--- src/rtl/fos_inverse_seq.sv ---
// fos_inverse_seq
//   Inverse (analysis) first-order section. Takes the output y of the forward
//   section y[n] = x[n-1] - x[n-2] - a1*y[n-1] and rebuilds the excitation:
//     x = x_prev + y_in + ((a1 * y_prev) >>> FRAC)
//   The product is formed by a sequential radix-4 Booth multiplier that
//   retires one recoded digit per cycle.
//
// Ports
//   clk        rising-edge clock
//   reset      synchronous, active-high
//   in_valid_i / in_ready  -> in_valid / in_ready : input handshake
//   y_in       signed filtered sample
//   a1         signed feedback coefficient, Q(WIDTH-FRAC).FRAC
//   flush      clear x_prev / y_prev (acted on in IDLE only)
//   out_valid / out_ready  : output handshake
//   x_out      signed reconstructed sample, held until transferred
//   busy       high whenever the block is not IDLE
module fos_inverse_seq #(
  parameter int WIDTH = 32,
  parameter int FRAC  = 30
) (
  input  logic                    clk,
  input  logic                    reset,
  input  logic                    in_valid,
  output logic                    in_ready,
  input  logic signed [WIDTH-1:0] y_in,
  input  logic signed [WIDTH-1:0] a1,
  input  logic                    flush,
  output logic                    out_valid,
  input  logic                    out_ready,
  output logic signed [WIDTH-1:0] x_out,
  output logic                    busy
);

  localparam int HW   = WIDTH + 2;        // accumulator half incl. Booth guard bits
  localparam int PW   = 2 * WIDTH + 2;    // full product register
  localparam int NDIG = WIDTH / 2;        // radix-4 digits per multiply
  localparam int CW   = (NDIG > 1) ? $clog2(NDIG) : 1;

  typedef enum logic [1:0] {
    S_IDLE,
    S_MUL,
    S_ACC,
    S_OUT
  } state_t;

  state_t                  state_q;
  logic signed [WIDTH-1:0] x_prev_q;
  logic signed [WIDTH-1:0] y_prev_q;
  logic signed [WIDTH-1:0] y_cur_q;
  logic signed [WIDTH-1:0] x_out_q;
  logic signed [HW-1:0]    mcand_q;
  logic [PW-1:0]           prod_q;
  logic [PW-1:0]           prod_d;
  logic                    booth_lsb_q;
  logic [CW-1:0]           cnt_q;
  logic                    in_ready_q;
  logic                    out_valid_q;
  logic                    busy_q;

  logic signed [HW-1:0]    hi_sum;
  logic signed [WIDTH-1:0] p_trunc;
  logic signed [WIDTH-1:0] x_new;

  // Add one recoded Booth digit times the multiplicand to the upper half.
  // Digit from {b(2i+1), b(2i), b(2i-1)}: 0, +1, +1, +2, -2, -1, -1, 0.
  function automatic logic signed [HW-1:0] booth_step(
    input logic signed [HW-1:0] acc,
    input logic [2:0]           bits,
    input logic signed [HW-1:0] m
  );
    logic signed [HW-1:0] r;
    r = acc;
    case (bits)
      3'b001, 3'b010: r = acc + m;
      3'b011:         r = acc + (m <<< 1);
      3'b100:         r = acc - (m <<< 1);
      3'b101, 3'b110: r = acc - m;
      default:        r = acc;
    endcase
    return r;
  endfunction

  always_comb begin
    hi_sum  = booth_step($signed(prod_q[PW-1:WIDTH]), {prod_q[1:0], booth_lsb_q}, mcand_q);
    // Arithmetic right shift of the whole register by one digit (2 bits);
    // the consumed multiplier bits fall off the bottom.
    prod_d  = {{2{hi_sum[HW-1]}}, hi_sum, prod_q[WIDTH-1:2]};
    // Taking bits [FRAC+WIDTH-1:FRAC] is a floor shift followed by wrap.
    p_trunc = $signed(prod_q[FRAC+WIDTH-1:FRAC]);
    x_new   = x_prev_q + y_cur_q + p_trunc;
  end

  always_ff @(posedge clk) begin
    if (reset) begin
      state_q     <= S_IDLE;
      x_prev_q    <= '0;
      y_prev_q    <= '0;
      x_out_q     <= '0;
      out_valid_q <= 1'b0;
      busy_q      <= 1'b0;
      in_ready_q  <= 1'b1;
    end else begin
      case (state_q)
        S_IDLE: begin
          if (in_valid && in_ready_q) begin
            y_cur_q     <= y_in;
            // Multiplier lives in the low half and is consumed as it shifts out.
            prod_q      <= {{(WIDTH + 2){1'b0}}, a1};
            booth_lsb_q <= 1'b0;
            cnt_q       <= '0;
            // A simultaneous flush clears history first, so the product sees 0.
            if (flush) begin
              mcand_q  <= '0;
              x_prev_q <= '0;
              y_prev_q <= '0;
            end else begin
              mcand_q  <= {{2{y_prev_q[WIDTH-1]}}, y_prev_q};
            end
            in_ready_q  <= 1'b0;
            busy_q      <= 1'b1;
            state_q     <= S_MUL;
          end else if (flush) begin
            x_prev_q <= '0;
            y_prev_q <= '0;
          end
        end
        S_MUL: begin
          prod_q      <= prod_d;
          booth_lsb_q <= prod_q[1];
          cnt_q       <= cnt_q + CW'(1);
          if (cnt_q == CW'(NDIG - 1)) begin
            state_q <= S_ACC;
          end
        end
        S_ACC: begin
          x_out_q     <= x_new;
          x_prev_q    <= x_new;
          y_prev_q    <= y_cur_q;
          out_valid_q <= 1'b1;
          state_q     <= S_OUT;
        end
        S_OUT: begin
          if (out_ready) begin
            out_valid_q <= 1'b0;
            busy_q      <= 1'b0;
            in_ready_q  <= 1'b1;
            state_q     <= S_IDLE;
          end
        end
        default: begin
          state_q <= S_IDLE;
        end
      endcase
    end
  end

  assign in_ready  = in_ready_q;
  assign out_valid = out_valid_q;
  assign busy      = busy_q;
  assign x_out     = x_out_q;

endmodule

--- config.mk ---
export PLATFORM = asap7
export DESIGN_NAME = fos_inverse_seq
export DESIGN_NICKNAME = d
export VERILOG_FILES = /design/src/rtl/fos_inverse_seq.sv
export SDC_FILE = /design/constraint.sdc
export NUM_CORES = 1
export LEC_CHECK = 0
export BUFFER_PORTS_ARGS = -buffer_cell BUFx4_ASAP7_75t_R
export CORE_MARGIN = 1
export CORE_UTILIZATION = 44
export CORNER = WC
export CTS_CLUSTER_SIZE = 20
export DETAILED_ROUTE_END_ITERATION = 10
export PLACE_DENSITY = 0.66
export SYNTH_ARGS = -nofsm -noshare
export SYNTH_HDL_FRONTEND = slang
export SYNTH_SLANG_ARGS = --single-unit
--- constraint.sdc ---
# times in ps, capacitances in fF
create_clock -name clk -period 2310 [get_ports clk]
set_input_delay 231 -clock clk [delete_from_list [all_inputs] [get_ports clk]]
set_output_delay 231 -clock clk [all_outputs]
set_load 0.5 [all_outputs]
--- asap7_excerpts/config.mk ---
# Excerpt of asap7/config.mk
# The design's config.mk overrides what is set with ?=.
export DONT_USE_CELLS          = *x1p*_ASAP7* *xp*_ASAP7*
export DONT_USE_CELLS          += SDF* ICG*
export IO_PLACER_H             ?= M4
export IO_PLACER_V             ?= M5
export MIN_ROUTING_LAYER       ?= M2
export MIN_CLK_ROUTING_LAYER   ?= M4
export MAX_ROUTING_LAYER       ?= M7
--- asap7_excerpts/tech.lef ---
# Excerpt of asap7/lef/asap7_tech_1x_201209.lef
LAYER M2
  TYPE ROUTING ;
  DIRECTION HORIZONTAL ;
  WIDTH 0.018 ;
  PITCH 0.045 0.036 ;
END M2
LAYER M3
  TYPE ROUTING ;
  DIRECTION VERTICAL ;
  PITCH 0.036 ;
  WIDTH 0.018 ;
END M3
LAYER M4
  TYPE ROUTING ;
  DIRECTION HORIZONTAL ;
  PITCH 0.048 ;
  WIDTH 0.024 ;
END M4
LAYER M5
  TYPE ROUTING ;
  DIRECTION VERTICAL ;
  PITCH 0.048 ;
  WIDTH 0.024 ;
END M5
LAYER M6
  TYPE ROUTING ;
  DIRECTION HORIZONTAL ;
  PITCH 0.064 ;
  WIDTH 0.032 ;
END M6
LAYER M7
  TYPE ROUTING ;
  DIRECTION VERTICAL ;
  PITCH 0.064 ;
  WIDTH 0.032 ;
  TYPE ROUTING ;
  DIRECTION VERTICAL ;
END M7
# Excerpt of asap7/lef/asap7sc7p5t_28_R_1x_220121a.lef
SITE asap7sc7p5t
  CLASS CORE ;
  SIZE 0.054 BY 0.270 ;
END asap7sc7p5t
--- asap7_excerpts/setRC.tcl ---
# Excerpt of asap7/setRC.tcl
# Resistance in kohm and capacitance in fF, per um of wire. Final timing uses extracted values instead.
set_layer_rc -layer M2 -resistance 4.62311E-02 -capacitance 1.84542E-01
set_layer_rc -layer M3 -resistance 3.63251E-02 -capacitance 1.53955E-01
set_layer_rc -layer M4 -resistance 2.03083E-02 -capacitance 1.89434E-01
set_layer_rc -layer M5 -resistance 1.93005E-02 -capacitance 1.71593E-01
set_layer_rc -layer M6 -resistance 1.18619E-02 -capacitance 1.76146E-01
set_layer_rc -layer M7 -resistance 1.25311E-02 -capacitance 1.47030E-01
set_wire_rc -signal -resistance 3.23151E-02 -capacitance 1.73323E-01
set_wire_rc -clock -resistance 5.13971E-02 -capacitance 1.44549E-01
--- asap7_excerpts/cells.lib ---
/* An excerpt, not the whole library; the values are those that the flow read. Cells: for some kinds
   of gate, the type with the most instances after synthesis of run 1. Some cells of the worst setup
   path after layout of run 1 are included. Delay tables are given for some arcs of that path, cut
   to the rows and columns near its slews and loads. Where several tables fit an arc's edges, the
   slowest sets its delay; tables that set no delay on this path are left out. The other tables are
   samples, cut to their first index points. All files have the units and conditions of the first.
   Other cells, attributes and tables are omitted. */
/* asap7/lib/NLDM/asap7sc7p5t_AO_RVT_SS_nldm_211120.lib.gz */
library (asap7sc7p5t_AO_RVT_SS_nldm_211120) {
  delay_model : table_lookup;
  capacitive_load_unit (1,ff);
  leakage_power_unit : "1pW";
  time_unit : "1ps";
  voltage_unit : "1V";
  nom_temperature : 100;
  nom_voltage : 0.63;
  operating_conditions (PVT_0P63V_100C) {
    process : 1;
    temperature : 100;
    voltage : 0.63;
  }
  lu_table_template (delay_template_7x7_x1) {
    variable_1 : input_net_transition;
    variable_2 : total_output_net_capacitance;
  }
  cell (AO21x1_ASAP7_75t_R) {
    area : 0.08748;
    leakage_power () {
      value : 1595.57;
    }
    pin (Y) {
      direction : output;
      function : "(A1 * A2) + (B)";
      max_capacitance : 46.08;
    }
    pin (A1) {
      direction : input;
      capacitance : 0.514506;
    }
    pin (A2) {
      direction : input;
      capacitance : 0.528252;
    }
    pin (B) {
      direction : input;
      capacitance : 0.529141;
    }
  }
  cell (AO32x1_ASAP7_75t_R) {
    area : 0.11664;
    pin (Y) {
      direction : output;
      function : "(A1 * A2 * A3) + (B1 * B2)";
      max_capacitance : 46.08;
      timing () {
        related_pin : "B1";
        timing_sense : positive_unate;
        timing_type : combinational;
        when : "(A1 * A2 * !A3 * B2)";
        cell_fall (delay_template_7x7_x1) {
          index_1 ("10, 20, 40");
          index_2 ("0.72, 1.44");
          values ( \
            "43.5939, 48.8593", \
            "46.2675, 51.5442", \
            "52.4547, 57.7129" \
          );
        }
      }
    }
    pin (A1) {
      direction : input;
      capacitance : 0.466978;
    }
    pin (A2) {
      direction : input;
      capacitance : 0.382854;
    }
    pin (A3) {
      direction : input;
      capacitance : 0.431154;
    }
    pin (B1) {
      direction : input;
      capacitance : 0.415392;
    }
    pin (B2) {
      direction : input;
      capacitance : 0.373094;
    }
  }
}
/* asap7/lib/NLDM/asap7sc7p5t_INVBUF_RVT_SS_nldm_220122.lib.gz */
library (asap7sc7p5t_INVBUF_RVT_SS_nldm_211120) {
  lu_table_template (delay_template_7x7_x1) {
    variable_1 : input_net_transition;
    variable_2 : total_output_net_capacitance;
  }
  cell (BUFx2_ASAP7_75t_R) {
    area : 0.0729;
    leakage_power () {
      value : 1885.9;
    }
    pin (Y) {
      direction : output;
      function : "A";
      max_capacitance : 92.16;
      timing () {
        related_pin : "A";
        timing_sense : positive_unate;
        timing_type : combinational;
        cell_fall (delay_template_7x7_x1) {
          index_1 ("40, 80");
          index_2 ("23.04, 46.08, 92.16");
          values ( \
            "94.9252, 150.788, 262.339", \
            "106.827, 162.144, 273.686" \
          );
        }
      }
    }
    pin (A) {
      direction : input;
      capacitance : 0.5065;
    }
  }
  cell (INVx1_ASAP7_75t_R) {
    area : 0.04374;
    leakage_power () {
      value : 707.158;
    }
    pin (Y) {
      direction : output;
      function : "!A";
      max_capacitance : 46.08;
      timing () {
        related_pin : "A";
        timing_sense : negative_unate;
        timing_type : combinational;
        cell_fall (delay_template_7x7_x1) {
          index_1 ("80, 160");
          index_2 ("0.72, 1.44");
          values ( \
            "24.2246, 32.2549", \
            "32.7812, 43.8698" \
          );
        }
      }
    }
    pin (A) {
      direction : input;
      capacitance : 0.578766;
    }
  }
}
/* asap7/lib/NLDM/asap7sc7p5t_OA_RVT_SS_nldm_211120.lib.gz */
library (asap7sc7p5t_OA_RVT_SS_nldm_211120) {
  lu_table_template (delay_template_7x7_x1) {
    variable_1 : input_net_transition;
    variable_2 : total_output_net_capacitance;
  }
  cell (OA31x2_ASAP7_75t_R) {
    area : 0.2187;
    pin (Y) {
      direction : output;
      function : "(A1 * B1) + (A2 * B1) + (A3 * B1)";
      max_capacitance : 92.16;
      timing () {
        related_pin : "A2";
        timing_sense : positive_unate;
        timing_type : combinational;
        cell_fall (delay_template_7x7_x1) {
          index_1 ("20, 40, 80");
          index_2 ("1.44, 2.88, 5.76");
          values ( \
            "39.9509, 45.3691, 54.1777", \
            "44.241, 49.5904, 58.3991", \
            "51.0104, 56.6557, 65.7931" \
          );
        }
      }
    }
    pin (A1) {
      direction : input;
      capacitance : 0.82115;
    }
    pin (A2) {
      direction : input;
      capacitance : 0.825409;
    }
    pin (A3) {
      direction : input;
      capacitance : 1.00409;
    }
    pin (B1) {
      direction : input;
      capacitance : 0.466158;
    }
  }
}
/* asap7/lib/NLDM/asap7sc7p5t_SEQ_RVT_SS_nldm_220123.lib */
library (asap7sc7p5t_SEQ_RVT_SS_nldm_220123) {
  power_lut_template (passive_power_template_7x1) {
    variable_1 : input_transition_time;
  }
  cell (DFFHQNx1_ASAP7_75t_R) {
    area : 0.2916;
    leakage_power () {
      value : 3148.24;
    }
    pin (QN) {
      direction : output;
      function : "IQN";
      max_capacitance : 46.08;
    }
    pin (CLK) {
      direction : input;
      capacitance : 0.446638;
      internal_power () {
        when : "(!D * !QN)";
        fall_power (passive_power_template_7x1) {
          index_1 ("5, 10, 20");
          values ( \
            "0.451302, 0.449199, 0.445102" \
          );
        }
      }
    }
    pin (D) {
      direction : input;
      capacitance : 0.524726;
    }
    ff (IQN,IQNN) {
      clocked_on : "CLK";
      next_state : "!D";
    }
  }
}
/* asap7/lib/NLDM/asap7sc7p5t_SIMPLE_RVT_SS_nldm_211120.lib.gz */
library (asap7sc7p5t_SIMPLE_RVT_SS_nldm_211120) {
  lu_table_template (delay_template_7x7_x1) {
    variable_1 : input_net_transition;
    variable_2 : total_output_net_capacitance;
  }
  cell (AND4x1_ASAP7_75t_R) {
    area : 0.10206;
    pin (Y) {
      direction : output;
      function : "(A * B * C * D)";
      max_capacitance : 46.08;
      timing () {
        related_pin : "B";
        timing_sense : positive_unate;
        timing_type : combinational;
        cell_fall (delay_template_7x7_x1) {
          index_1 ("10, 20, 40");
          index_2 ("0.72, 1.44");
          values ( \
            "23.4197, 27.4384", \
            "27.0695, 31.1112", \
            "33.3366, 37.4677" \
          );
        }
      }
    }
    pin (A) {
      direction : input;
      capacitance : 0.553061;
    }
    pin (B) {
      direction : input;
      capacitance : 0.510941;
    }
    pin (C) {
      direction : input;
      capacitance : 0.507309;
    }
    pin (D) {
      direction : input;
      capacitance : 0.526481;
    }
  }
  cell (FAx1_ASAP7_75t_R) {
    area : 0.20412;
    pin (CON) {
      direction : output;
      function : "(!A * !B) + (!A * !CI) + (!B * !CI)";
      max_capacitance : 46.08;
      timing () {
        related_pin : "CI";
        timing_sense : negative_unate;
        timing_type : combinational;
        when : "(!A * B)";
        cell_rise (delay_template_7x7_x1) {
          index_1 ("10, 20, 40");
          index_2 ("1.44, 2.88");
          values ( \
            "38.8267, 57.3897", \
            "41.5366, 60.1928", \
            "47.5405, 66.3862" \
          );
        }
      }
    }
    pin (SN) {
      direction : output;
      function : "(A * B * !CI) + (A * !B * CI) + (!A * B * CI) + (!A * !B * !CI)";
      max_capacitance : 46.08;
    }
    pin (A) {
      direction : input;
      capacitance : 1.68142;
    }
    pin (B) {
      direction : input;
      capacitance : 1.83977;
    }
    pin (CI) {
      direction : input;
      capacitance : 1.3961;
    }
  }
  cell (XNOR2x2_ASAP7_75t_R) {
    area : 0.16038;
    leakage_power () {
      value : 3279.96;
    }
    pin (Y) {
      direction : output;
      function : "(A * B) + (!A * !B)";
      max_capacitance : 92.16;
    }
    pin (A) {
      direction : input;
      capacitance : 0.902191;
    }
    pin (B) {
      direction : input;
      capacitance : 0.858791;
    }
  }
  cell (XOR2x2_ASAP7_75t_R) {
    area : 0.16038;
    pin (Y) {
      direction : output;
      function : "(A * !B) + (!A * B)";
      max_capacitance : 92.16;
      timing () {
        related_pin : "B";
        timing_sense : negative_unate;
        timing_type : combinational;
        when : "A";
        cell_fall (delay_template_7x7_x1) {
          index_1 ("160, 320");
          index_2 ("2.88, 5.76, 11.52");
          values ( \
            "67.7019, 75.5035, 89.8817", \
            "79.3953, 87.266, 101.691" \
          );
        }
      }
    }
    pin (A) {
      direction : input;
      capacitance : 0.847255;
    }
    pin (B) {
      direction : input;
      capacitance : 0.901156;
    }
  }
}
# Use of the excerpt's cells after synthesis of run 1
[synth_cells_by_type] cell_type="DFFHQNx1" count=234 total_area_um2=68.234
[synth_cells_by_type] cell_type="INVx1" count=185 total_area_um2=8.092
[synth_cells_by_type] cell_type="AO21x1" count=158 total_area_um2=13.822
[synth_cells_by_type] cell_type="BUFx2" count=152 total_area_um2=11.081
[synth_cells_by_type] cell_type="XNOR2x2" count=146 total_area_um2=23.415
[synth_cells_by_type] cell_type="XOR2x2" count=93 total_area_um2=14.915
[synth_cells_by_type] cell_type="AO32x1" count=53 total_area_um2=6.182
[synth_cells_by_type] cell_type="FAx1" count=34 total_area_um2=6.940
[synth_cells_by_type] cell_type="AND4x1" count=12 total_area_um2=1.225
[synth_cells_by_type] cell_type="OA31x2" count=8 total_area_um2=1.750
[synth_cells_by_type] cell_type="types not in the excerpt (37)" count=1141 total_area_um2=121.816
[synth_cells_by_type] cell_type="total" count=2216 total_area_um2=277.472

# Worst setup path after layout of run 1, arc by arc
# Loads are pin plus wire capacitance. Wire resistance can move a delay away from a plain table lookup.
[layout_launch] kind="register to register" launch_clk_at_ps=120.4
[layout_arcs] cell_type="DFFHQNx1" arc="CLK->QN" edge_in_out="rise->rise" wire_delay_in_ps=0.0 input_transition_ps=22.1 fanout=19 load_fF=13.86 cell_delay_ps=168.6
[layout_arcs] cell_type="XOR2x2" arc="B->Y" edge_in_out="rise->fall" wire_delay_in_ps=1.0 input_transition_ps=216.9 fanout=11 load_fF=7.57 cell_delay_ps=83.3
[layout_arcs] cell_type="BUFx2" arc="A->Y" edge_in_out="fall->fall" wire_delay_in_ps=0.5 input_transition_ps=54.6 fanout=43 load_fF=31.35 cell_delay_ps=107.3
[layout_arcs] cell_type="AO21x1" arc="A2->Y" edge_in_out="fall->fall" wire_delay_in_ps=8.3 input_transition_ps=185.6 fanout=2 load_fF=1.62 cell_delay_ps=65.5
[layout_arcs] cell_type="AND2x2" arc="B->Y" edge_in_out="fall->fall" wire_delay_in_ps=0.3 input_transition_ps=28.5 fanout=1 load_fF=1.54 cell_delay_ps=37.0
[layout_arcs] cell_type="FAx1" arc="CI->CON" edge_in_out="fall->rise" wire_delay_in_ps=0.1 input_transition_ps=15.9 fanout=3 load_fF=2.65 cell_delay_ps=55.9
[layout_arcs] cell_type="INVx1" arc="A->Y" edge_in_out="rise->fall" wire_delay_in_ps=0.2 input_transition_ps=109.2 fanout=1 load_fF=0.48 cell_delay_ps=24.3
[layout_arcs] cell_type="AO32x1" arc="B1->Y" edge_in_out="fall->fall" wire_delay_in_ps=0.0 input_transition_ps=27.0 fanout=1 load_fF=0.62 cell_delay_ps=47.7
[layout_arcs] cell_type="OA211x2" arc="B->Y" edge_in_out="fall->fall" wire_delay_in_ps=0.1 input_transition_ps=18.5 fanout=2 load_fF=1.24 cell_delay_ps=56.2
[layout_arcs] cell_type="OA22x2" arc="B2->Y" edge_in_out="fall->fall" wire_delay_in_ps=0.1 input_transition_ps=22.9 fanout=2 load_fF=2.26 cell_delay_ps=47.7
[layout_arcs] cell_type="OA211x2" arc="A1->Y" edge_in_out="fall->fall" wire_delay_in_ps=0.4 input_transition_ps=23.3 fanout=3 load_fF=2.31 cell_delay_ps=56.6
[layout_arcs] cell_type="OA211x2" arc="A1->Y" edge_in_out="fall->fall" wire_delay_in_ps=0.3 input_transition_ps=28.9 fanout=3 load_fF=3.40 cell_delay_ps=61.9
[layout_arcs] cell_type="OA31x2" arc="A2->Y" edge_in_out="fall->fall" wire_delay_in_ps=0.8 input_transition_ps=34.9 fanout=3 load_fF=2.34 cell_delay_ps=46.4
[layout_arcs] cell_type="OA21x2" arc="A2->Y" edge_in_out="fall->fall" wire_delay_in_ps=0.3 input_transition_ps=25.4 fanout=3 load_fF=2.73 cell_delay_ps=46.5
[layout_arcs] cell_type="OR3x1" arc="C->Y" edge_in_out="fall->fall" wire_delay_in_ps=0.3 input_transition_ps=24.5 fanout=1 load_fF=0.56 cell_delay_ps=45.9
[layout_arcs] cell_type="AND4x1" arc="B->Y" edge_in_out="fall->fall" wire_delay_in_ps=0.0 input_transition_ps=16.9 fanout=1 load_fF=0.64 cell_delay_ps=25.5
[layout_arcs] cell_type="OA21x2" arc="A2->Y" edge_in_out="fall->fall" wire_delay_in_ps=0.0 input_transition_ps=12.0 fanout=2 load_fF=1.17 cell_delay_ps=37.1
[layout_arcs] cell_type="AO221x1" arc="C->Y" edge_in_out="fall->fall" wire_delay_in_ps=0.1 input_transition_ps=18.5 fanout=1 load_fF=0.74 cell_delay_ps=47.8
[layout_capture] arrival_time_ps=1194.4 t_required_ps=2421.9 slack_ps=1227.5

==> impl_results.md, run 1 <==
- Clock Path Buffers: 3
- Post-synth top area share: around a quarter
- Synth-to-layout area growth: 3.38%
- # IOs: around 100
- Syn nets: approximately 2,300
- Routed vias: about 20,000
- Post-synth top cells: 234 x DFFHQNx1, 185 x INVx1, 158 x AO21x1, 152 x BUFx2, 146 x XNOR2x2
- GRT Util Overall: roughly 10%
- Outcome: finished, final reports clean
- Design Power: between 600 and 700 uW
- Clock transition at the registers of the reported paths: 27 ps
- WL/cell: 2.70 um
- Worst setup SP type: flop
- CP Buf/Inv Count: 2
- Max Cap Viol: 0
- Die width: between 20 and 30 um
- Row cnt: 92
- Crit path largest cell delay: approximately 170 ps
- PwrDens: about 2200 nW/um2
- Max Fclk: 924 MHz
- Seq/Total Area, Yosys: between 20 and 25%
- Lkg Pwr: just under 4 uW
- Vias in the first global route: between 15,000 and 20,000
- Worst EP arrival: around 1200 ps
- Starting density of the core: 44.6%
- Drt total wl: between 6 and 7 mm
- Placer Congestion: 0.616
- Slew HR: 12.1%
- Unique masters post-synth: 47
- First-pass GRT wire length: approximately 9.6 mm
- Via/cell ratio: around 8.5
- Hpwl dp: about 4.9 mm
- Cell Chain, Critical Path: XOR2x2, BUFx2, AO21x1, AND2x2, FAx1, INVx1, AO32x1, OA211x2, OA22x2, OA211x2, OA211x2, OA31x2, OA21x2, OR3x1, AND4x1, OA21x2, AO221x1
- # H-tree levels: 1
- DRT iter0 DRCs: about 500
- Clock Tree Root: BUFx8
- Tmin final: approximately 1100 ps
- Final #Nets: between 2,000 and 2,500
- Post-route setup TNS: 0 ps
- Critical path's slowest cell: DFFHQNx1
- CTS tree: done
- Clock Sinks: around 230
- Measured slew at the worst slew-check pin: roughly 280 ps
- Ys Warns: 1
- DRT Pass-1 Iters: 4
- Family with the most delay on the worst path: compound AO/OA/AOI/OAI gates
- Yosys top cell by area: DFFHQNx1
- Postcts setup bufs: 0
- Synth async-reset ratio: 0%
- Largest net degree at the start of global routing: between 60 and 70
- PortBufs: slightly above 100
- GR Overflow Total: 0
- Total CTS buffers: 16
- Period utilisation layout: between 40% and 50%
- DRC viols: 0
- N_diodes: 0
- Crit Path Max Fanout: 43
- Setup skew after layout: approximately 11 ps
- Die Ht: between 20 and 30 um
- Worst VDD drop: around 800 uV
- Synth top area cells: DFFHQNx1 25%, XNOR2x2 8.4%, XOR2x2 5.4%, OA21x2 5.2%, AO21x1 5.0%
- Final Max Slew Viols: 0
- Post-synth top flop: DFFHQNx1
- Post-CTS Hold Fix Bufs: 0
- Core area: 622 um2
- Leading cell type by number of instances after synthesis: DFFHQNx1
- #FFs+latches synth: 234
- Worst min path class: reg2reg
- ANT nets after route: 0
- Mapped Avg Cell Area: roughly 0.13 um2
- Clk Latency, worst-skew pair: between 100 and 150 ps
- Kind of critical path: reg2reg
- Final Setup Violations: 0
- RSZ-0062 raised after global routing: false
- Mapped cell area: around 280 um2
- CP required: around 2400 ps
- Worst path most repeated cell: OA211x2
- Syn Inst Count: 2,216
- Share of layout cells above drive strength 1: approximately two fifths
- Die area: roughly 740 um2
- Final Hold Violating Endpoints: 0
- Resize count post-CTS: 0
- Endpoint class of the critical path: flop
-- where the power goes --
group / internal [uW] / leakage [uW] / switching [uW]
Clock: 40.8 / 0.126 / 33.9
Sequential: 116 / 0.635 / 23.1
Combinational: 233 / 3.10 / 189
-- path summary, 6_finish.rpt --
kind / start / to / slack (ps) / depth (start not counted)
max: prod_q[0] / prod_q[64] / 1227 / 17
min: prod_q[8] / prod_q[8] / 76 / 1
max reg2reg: prod_q[0] / prod_q[64] / 1227 / 17
min reg2reg: prod_q[8] / prod_q[8] / 76 / 1
-- routing by layer --
metal / vias up / global-route usage [%] / wire length, um
M5: 2 / 1.26 / 110
M1: 7465 / - / -
M7: - / 0.0684 / 4
M6: 2 / 0 / 0
M2: 11200 / 25.6 / 2540
M4: 99 / 2.46 / 755
M3: 1308 / 19.7 / 2970
-- registers in the layout (all words and copies together), names as in the netlist --
| register | flops |
|---|---|
| x_out | 32 |
| x_prev_q | 32 |
| busy | 1 |
| in_ready | 1 |
| y_prev_q | 32 |
| out_valid | 1 |
| state_q | 2 |
| prod_q | 64 |
| cnt_q | 4 |
| y_cur_q | 32 |
| booth_lsb_q | 1 |
| mcand_q | 32 |
-- worst reg2reg max path, delay by kind of cell, from the launching register on --
family                   cells  stage delay [ps]
buffers and inverters        2              132
AND/OR/NAND/NOR              3              109
AO/OA/AOI/OAI               10              524
flip-flops                   1              169
adder cells (fa/ha/maj)      1               56
XOR/XNOR                     1               84
-- kinds of logic (layout without fill, tap and decap cells) --
logic type	count (synthesis)	in the layout	synth area share, %
AND/OR/NAND/NOR	600	600	19.6
XOR/XNOR	250	250	14.5
buffers and inverters	363	331	7.92
AO/OA/AOI/OAI	660	660	27.4
flip-flops	234	234	24.6
adder cells (fa/ha/maj)	109	109	6.05
-- stage by stage --
step                      util, %  hold WS [ps]  setup WS [ps]  instances  cell area (um2)
after floorplan                 -          74.1           1343       2216              277
after global placement       45.1          75.9           1251       2342              281
after detailed placement     45.1          76.8           1246       2342              281
after CTS                    46.1          76.9           1236       2368              287
after global routing         46.1          78.5           1209       2368              287
final                        46.1          76.2           1227       2368              287
-- placed cells by master, fill, tap and decap left out, types with 6 or more instances in the layout --
cell	instances
AND4x1	12
AO21x1	158
AND2x2	110
FAx1	34
OA22x2	6
AO32x1	53
OR2x2	88
AOI21x1	47
XOR2x2	93
OA211x2	56
NAND2x1	116
MAJx2	75
BUFx16f	14
AND3x1	46
NOR2x1	84
AOI211x1	6
AO222x2	6
NAND3x1	9
XNOR2x2	146
BUFx4	103
DFFHQNx1	234
OAI22x1	45
OAI21x1	74
AO22x1	9
BUFx2	14
AO221x1	26
XNOR2x1	11
OR3x1	102
AO33x2	6
INVx1	184
OR4x1	19
OA31x2	8
OA21x2	142
-- layout make-up --
cell class                      count  area (um2)
Clock buffer                       24        5.83
Clock inverter                      2       0.219
Fill cell                        3039         336
Inverter                          186        8.18
Multi-Input combinational cell   1619         187
Sequential cell                   234        68.2
Tap cell                          184        5.37
Timing Repair Buffer              119        11.8
Note: power is estimated with default switching activity, not from simulation.
==> inputs of run 2 (changes only) <==
ABC_AREA = 1   (was unset)
PLACE_DENSITY = 0.68   (was 0.66)
clock period = 975 ps   (was 2310 ps; I/O delays follow)
==> run 2 against run 1 <==
Maximum frequency grew 22%. Sequential power grew to 2.5 times the previous value. Largest cell class unchanged. Sequential cell count is the same. Routed wire length grew 5.5%. Non-clock buffer count grew 5.
==> impl_results.md, run 2 <==
- Outcome: finished, final reports clean
- Max Cap Viol: 0
- DRT Pass-1 Iters: 5
- CP required: 1061 ps
- Placer Congestion: just over 0.6
- Postcts setup bufs: 0
- Syn Inst Count: 2,717
- Crit Path Max Fanout: 5
- ANT nets after route: 0
- Slew HR: 6.75%
- Mapped cell area: between 300 and 400 um2
- #FFs+latches synth: about 230
- Drt total wl: just under 7 mm
- Post-CTS Hold Fix Bufs: 0
- PwrDens: 6930 nW/um2
- Yosys top cell by area: DFFHQNx1
- Worst min path class: in2reg
- Post-route setup TNS: 0 ps
- Commonest non-fill, non-tap cell in the layout: INVx1
- Mapped Avg Cell Area: 0.111 um2
- Clock Tree Root: BUFx8
- Final Hold Violating Endpoints: 0
- Clock Sinks: 234
- Ys Warns: 1
- First-pass GRT wire length: approximately 11 mm
- PortBufs: between 100 and 150
- Final Max Slew Viols: 0
- Clk Latency, worst-skew pair: roughly 120 ps
- Syn nets: 2,820
- Wire length on M2: approximately 2.6 mm
- DR WL M4: between 600 and 700 um
- DRC viols: 0
- Post-synth top flop: DFFHQNx1
- Post-synth top area share: 22.6%
- Lkg Pwr: between 3 and 4 uW
- Period utilisation layout: about nine tenths
- Via/cell ratio: between 7 and 8
- Final core occ: 46.9%
- Final Setup Violations: 0
- Design Power: about 2200 uW
- Fill count: around 3,500
- WL/cell: 2.26 um
- Commonest non-fill, non-tap cells in the layout: 398 x INVx1, 292 x NAND2x1, 275 x NOR2x1
- Kind of critical path: reg2reg
- RSZ-0062 raised after global routing: false
- Cell area after layout: ~320 um2
- # H-tree levels: 1
- Worst VDD drop: approximately 2000 uV
- N_diodes: 0
- Seq/Total Area, Yosys: 22.6%
- Synth top area cells: DFFHQNx1 23%, AOI21x1 9.4%, OAI21x1 8.7%, NAND2x1 8.5%, NOR2x1 8.0%
- Share of layout cells above drive strength 1: approximately 18%
- Max Fclk: ~1100 MHz
- DRT iter0 DRCs: between 300 and 400
- Largest Register: prod_q
- Hpwl dp: 5.47 mm
- # IOs: 104
- Largest register FFs: 64
- Core area: between 600 and 700 um2
- Die width: between 20 and 30 um
- Unique masters post-synth: 39
- Routed vias: around 22,000
- Row cnt: 96
- Measured slew at the worst slew-check pin: ~300 ps
- Setup skew after layout: 12.4 ps
- Endpoint class of the critical path: flop
- Worst EP arrival: a little under 1000 ps
- Post-Place Cell Area: 311 um2
- Worst setup SP type: flop
- Clock transition at the registers of the reported paths: 23 ps
- Vias in the first global route: ~20,000
- Largest net degree at the start of global routing: 77
- GRT Util Overall: between 10% and 20%
- Post-synth top cells: 405 x INVx1, 292 x NAND2x1, 275 x NOR2x1, 274 x AO21x1, 243 x AOI21x1
- GR Overflow Total: 0
- CTS tree: done
- Leading cell type by number of instances after synthesis: INVx1
- Die area: 795 um2
- Total CTS buffers: 16
- Resize count post-CTS: 0
- Starting density of the core: between 40% and 50%
- Synth-to-layout area growth: 5.20%
- Die Ht: between 20 and 30 um
- Synth async-reset ratio: 0%
- M3 wire len: between 3 and 4 mm
- Final #Nets: 2,831
- Clock Path Buffers: 3
- Tmin final: 888 ps
run 2: changes by cell type after synthesis, moves of 116 or more:
cell and delta:
AOI21x1 +196, NOR2x1 +191, AO21x1 +116, OAI21x1 +152, INVx1 +220, NAND2x1 +176
XNOR2x2 -131
run 2: path summary, 6_finish.rpt:
check / startpoint / end / slack, ps / cells past startpoint
worst max-delay path: prod_q[32] / x_prev_q[27] / 87 / 15
worst min-delay path: a1[30] / prod_q[30] / 25 / 3
worst max register to register: prod_q[32] / x_prev_q[27] / 87 / 15
worst min register to register: prod_q[30] / prod_q[30] / 78 / 1
run 2: report_power, final:
part / total, uW / internal [uW] / switching (uW)
Clock: 184 / 103 / 81.7
Combinational: 1660 / 655 / 1000
Sequential: 356 / 310 / 45.1
run 2: area by class of cell:
| type | count | area (um2) | share of cell area [%] |
|---|---|---|---|
| multi-input cells | 1939 | 206 | 64.7 |
| clock buffers | 24 | 6.11 | 1.92 |
| repair buffers | 124 | 12.3 | 3.87 |
| clock inverters | 3 | 0.248 | 0.0780 |
| flip-flops and latches | 234 | 68.2 | 21.5 |
| inverters | 413 | 18.3 | 5.76 |
| well taps | 241 | 7.03 | 2.21 |
run 2: critical path, stage by stage, from the launching register on:
cell and delay [ps]:
DFFHQNx1 102, INVx1 50, FAx1 149, FAx1 93
AOI221x1 66, OA21x2 49, INVx1 32, AOI221x1 48
NOR2x1 40, OAI21x1 23, NAND2x1 38, NAND2x1 36
NAND2x1 32, OAI21x1 21, AO21x1 48, AOI21x1 20
run 2: per-layer routing:
layer / part of all wire [%] / vias up / global-route usage (%)
M6: 0 / 0 / 0
M2: 39 / 12000 / 25.1
M3: 49 / 1124 / 20.8
M4: 10 / 109 / 1.84
M5: 1.6 / 2 / 1.26
M7: 0 / - / 0
M1: - / 8765 / -
run 2: cell families after synthesis:
kind of cell / synth area share, %
and+or+nand+nor: 29.2
AOI/OAI and AO/OA: 31.3
buffers and inverters: 9.36
DFF: 22.6
xor gates and xnor gates: 4.94
adders and majority gates: 2.65
run 2: stage by stage:
| step | cells | setup slack, ps | hold slack, ps |
|---|---|---|---|
| after floorplan | 2717 | 212 | 74.6 |
| after global placement | 2951 | 117 | 76.9 |
| after detailed placement | 2951 | 107 | 78.1 |
| after CTS | 2978 | 97.7 | 19.0 |
| after global routing | 2978 | 56.2 | 18.6 |
| final | 2978 | 87.3 | 25.5 |
==> inputs of run 3 (changes only) <==
CELL_PAD_IN_SITES_DETAIL_PLACEMENT = 1   (was unset)
CELL_PAD_IN_SITES_GLOBAL_PLACEMENT = 1   (was unset)
CORE_UTILIZATION = 45   (was 44)
PLACE_DENSITY = 0.8   (was 0.68)
clock period = 915 ps   (was 975 ps; I/O delays follow)
==> run 3 against run 2 <==
Final cell count is 0.27% higher. Setup slack got worse by 32 ps. Core utilization increased by 1.1 points. Critical path depth up 3. Clock power rose by 5%. Sequential share of layout area is 0.072 points lower. Count of clock-buffer cells in the layout is 1 higher. Routed wire length grew 6.9%. First-iteration DRC count rose by 11%. Via count grew 2.7%. Combinational power rose by 8%.
==> impl_results.md, run 3 (same netlist as run 2, synthesis figures left out) <==
- Crit Path Max Fanout: 6
- CTS tree: done
- Design Power: 2360 uW
- CP required: between 1000 and 1500 ps
- DRT iter0 DRCs: ~430
- Routed vias: about 23,000
- GR Overflow Total: 0
- Outcome: finished, final reports clean
- Die Ht: approximately 28 um
- Worst EP arrival: 947 ps
- Share of layout cells above drive strength 1: between 10% and 20%
- Fill count: 4,726
- DRT Pass-1 Iters: 4
- ANT nets after route: 0
- Die area: 779 um2
- Clock Tree Root: BUFx8
- Lkg Pwr: slightly below 4 uW
- Max Cap Viol: 0
- RSZ-0062 raised after global routing: false
- PwrDens: 7420 nW/um2
- Final core occ: between 40% and 50%
- Starting density of the core: between 40% and 50%
- Synth-to-layout area growth: 5.56%
- Largest register FFs: between 60 and 70
- Largest net degree at the start of global routing: 76
- Measured slew at the worst slew-check pin: between 200 and 300 ps
- # IOs: 104
- Final Max Slew Viols: 0
- Worst min path class: in2reg
- Worst setup SP type: flop
- Clk Latency, worst-skew pair: about 120 ps
- Kind of critical path: reg2reg
- Drt total wl: a little over 7 mm
- Dpl ws: roughly 48 ps
- Tmin final: 860 ps
- Worst VDD drop: approximately 2300 uV
- Endpoint class of the critical path: flop
- Period utilisation layout: roughly 94%
- Commonest non-fill, non-tap cells in the layout: 398 x INVx1, 292 x NAND2x1, 275 x NOR2x1
- PortBufs: approximately 100
- Slew HR: slightly above 8%
- Final #Nets: roughly 2,800
- GRT Util Overall: between 10% and 20%
- Final Hold Violating Endpoints: 0
- Clock transition at the registers of the reported paths: roughly 24 ps
- Row cnt: 95
- N_diodes: 0
- Placer Congestion: 0.609
- First-pass GRT wire length: between 10 and 15 mm
- # H-tree levels: 1
- Final Setup Violations: 0
- DRC viols: 0
- Largest Register: prod_q
- Die width: roughly 28 um
- Hpwl dp: between 5 and 6 mm
- WL/cell: ~2.4 um
- Core area: between 600 and 700 um2
- Clock Path Buffers: 3
- Resize count post-CTS: 0
- Total CTS buffers: 16
- Post-route setup TNS: 0 ps
- Vias in the first global route: roughly 22,000
- Commonest non-fill, non-tap cell in the layout: INVx1
- Hold Slack: between 20 and 25 ps
- Setup skew after layout: about 13 ps
- Clock Sinks: ~230
- Via/cell ratio: roughly 7.6
- Max Fclk: between 1000 and 1500 MHz
- Worst Slack Setup Final: between 50 and 60 ps
## run 3: cell types whose count changed in the layout (fill, tap and decap cells not counted)
cell          delta
BUFx10           -1
BUFx2            +8
BUFx3            +1
BUFx5            +3
BUFx6f           +1
CKINVDCx5p33     +1
INVx3            -2
INVx5            -1
INVx6            +1
## run 3: worst paths after layout
| kind | start | end | slack (ps) | cells past startpoint |
|---|---|---|---|---|
| max reg2reg | prod_q[34] | x_out[31] | 55 | 18 |
| max | prod_q[34] | x_out[31] | 55 | 18 |
| min reg2reg | cnt_q[0] | cnt_q[0] | 80 | 1 |
| min | a1[30] | prod_q[30] | 23 | 3 |
## run 3: metrics by stage
| stage | cells | area (um2) |
|---|---|---|
| 2_1_floorplan | 2717 | 302 |
| 3_3_place_gp | 2958 | 312 |
| 3_5_place_dp | 2958 | 312 |
| 4_1_cts | 2985 | 319 |
| 5_1_grt | 2986 | 319 |
| 6_report | 2986 | 319 |
## run 3: worst max-delay path, cell delays in order (launching register included)
cell      delay [ps]
DFFHQNx1         107
INVx1             71
FAx1             111
INVx1             31
NAND2x1           29
NAND2x1           34
NOR2x1            24
AOI221x1          38
OA21x2            47
INVx1             33
AOI221x1          42
NOR2x1            35
OAI21x1           22
NAND2x1           38
NAND2x1           37
AOI21x1           32
OA21x2            43
OAI21x1           20
AOI21x1           26
## run 3: cell type report
| class | instances | area, um2 | area share (%) |
|---|---|---|---|
| clock inverter | 2 | 0.437 | 0.137 |
| inverter | 413 | 18.3 | 5.74 |
| clock buffer | 25 | 6.05 | 1.90 |
| tap | 238 | 6.94 | 2.18 |
| timing repair buffer | 135 | 13.3 | 4.18 |
| multi-input combinational | 1939 | 206 | 64.5 |
| sequential | 234 | 68.2 | 21.4 |
## run 3: layer usage
metal  vias to the layer above  global-route usage, %  share of wire, %  wire, um
M1                        8790                      -                 -         -
M2                       12800                   28.3                41      2970
M3                         966                   22.9                49      3520
M4                          95                   1.46               8.4       606
M5                           0                   1.22               1.4       100
M6                           0                      0                 0         0
M7                           -                      0                 0         0
## run 3: report_power, final
group          total, uW  internal [uW]  switching, uW
Combinational       1800            698           1090
Clock                194            108           86.7
Sequential           375            330           44.2
## run 3: repair_timing
item | in CTS | in global routing
endpoints found under the setup margin | 0 | 6
hold buffers | 0 | 0
setup buffers | 0 | 1
hold endpoints to repair | 0 | 0
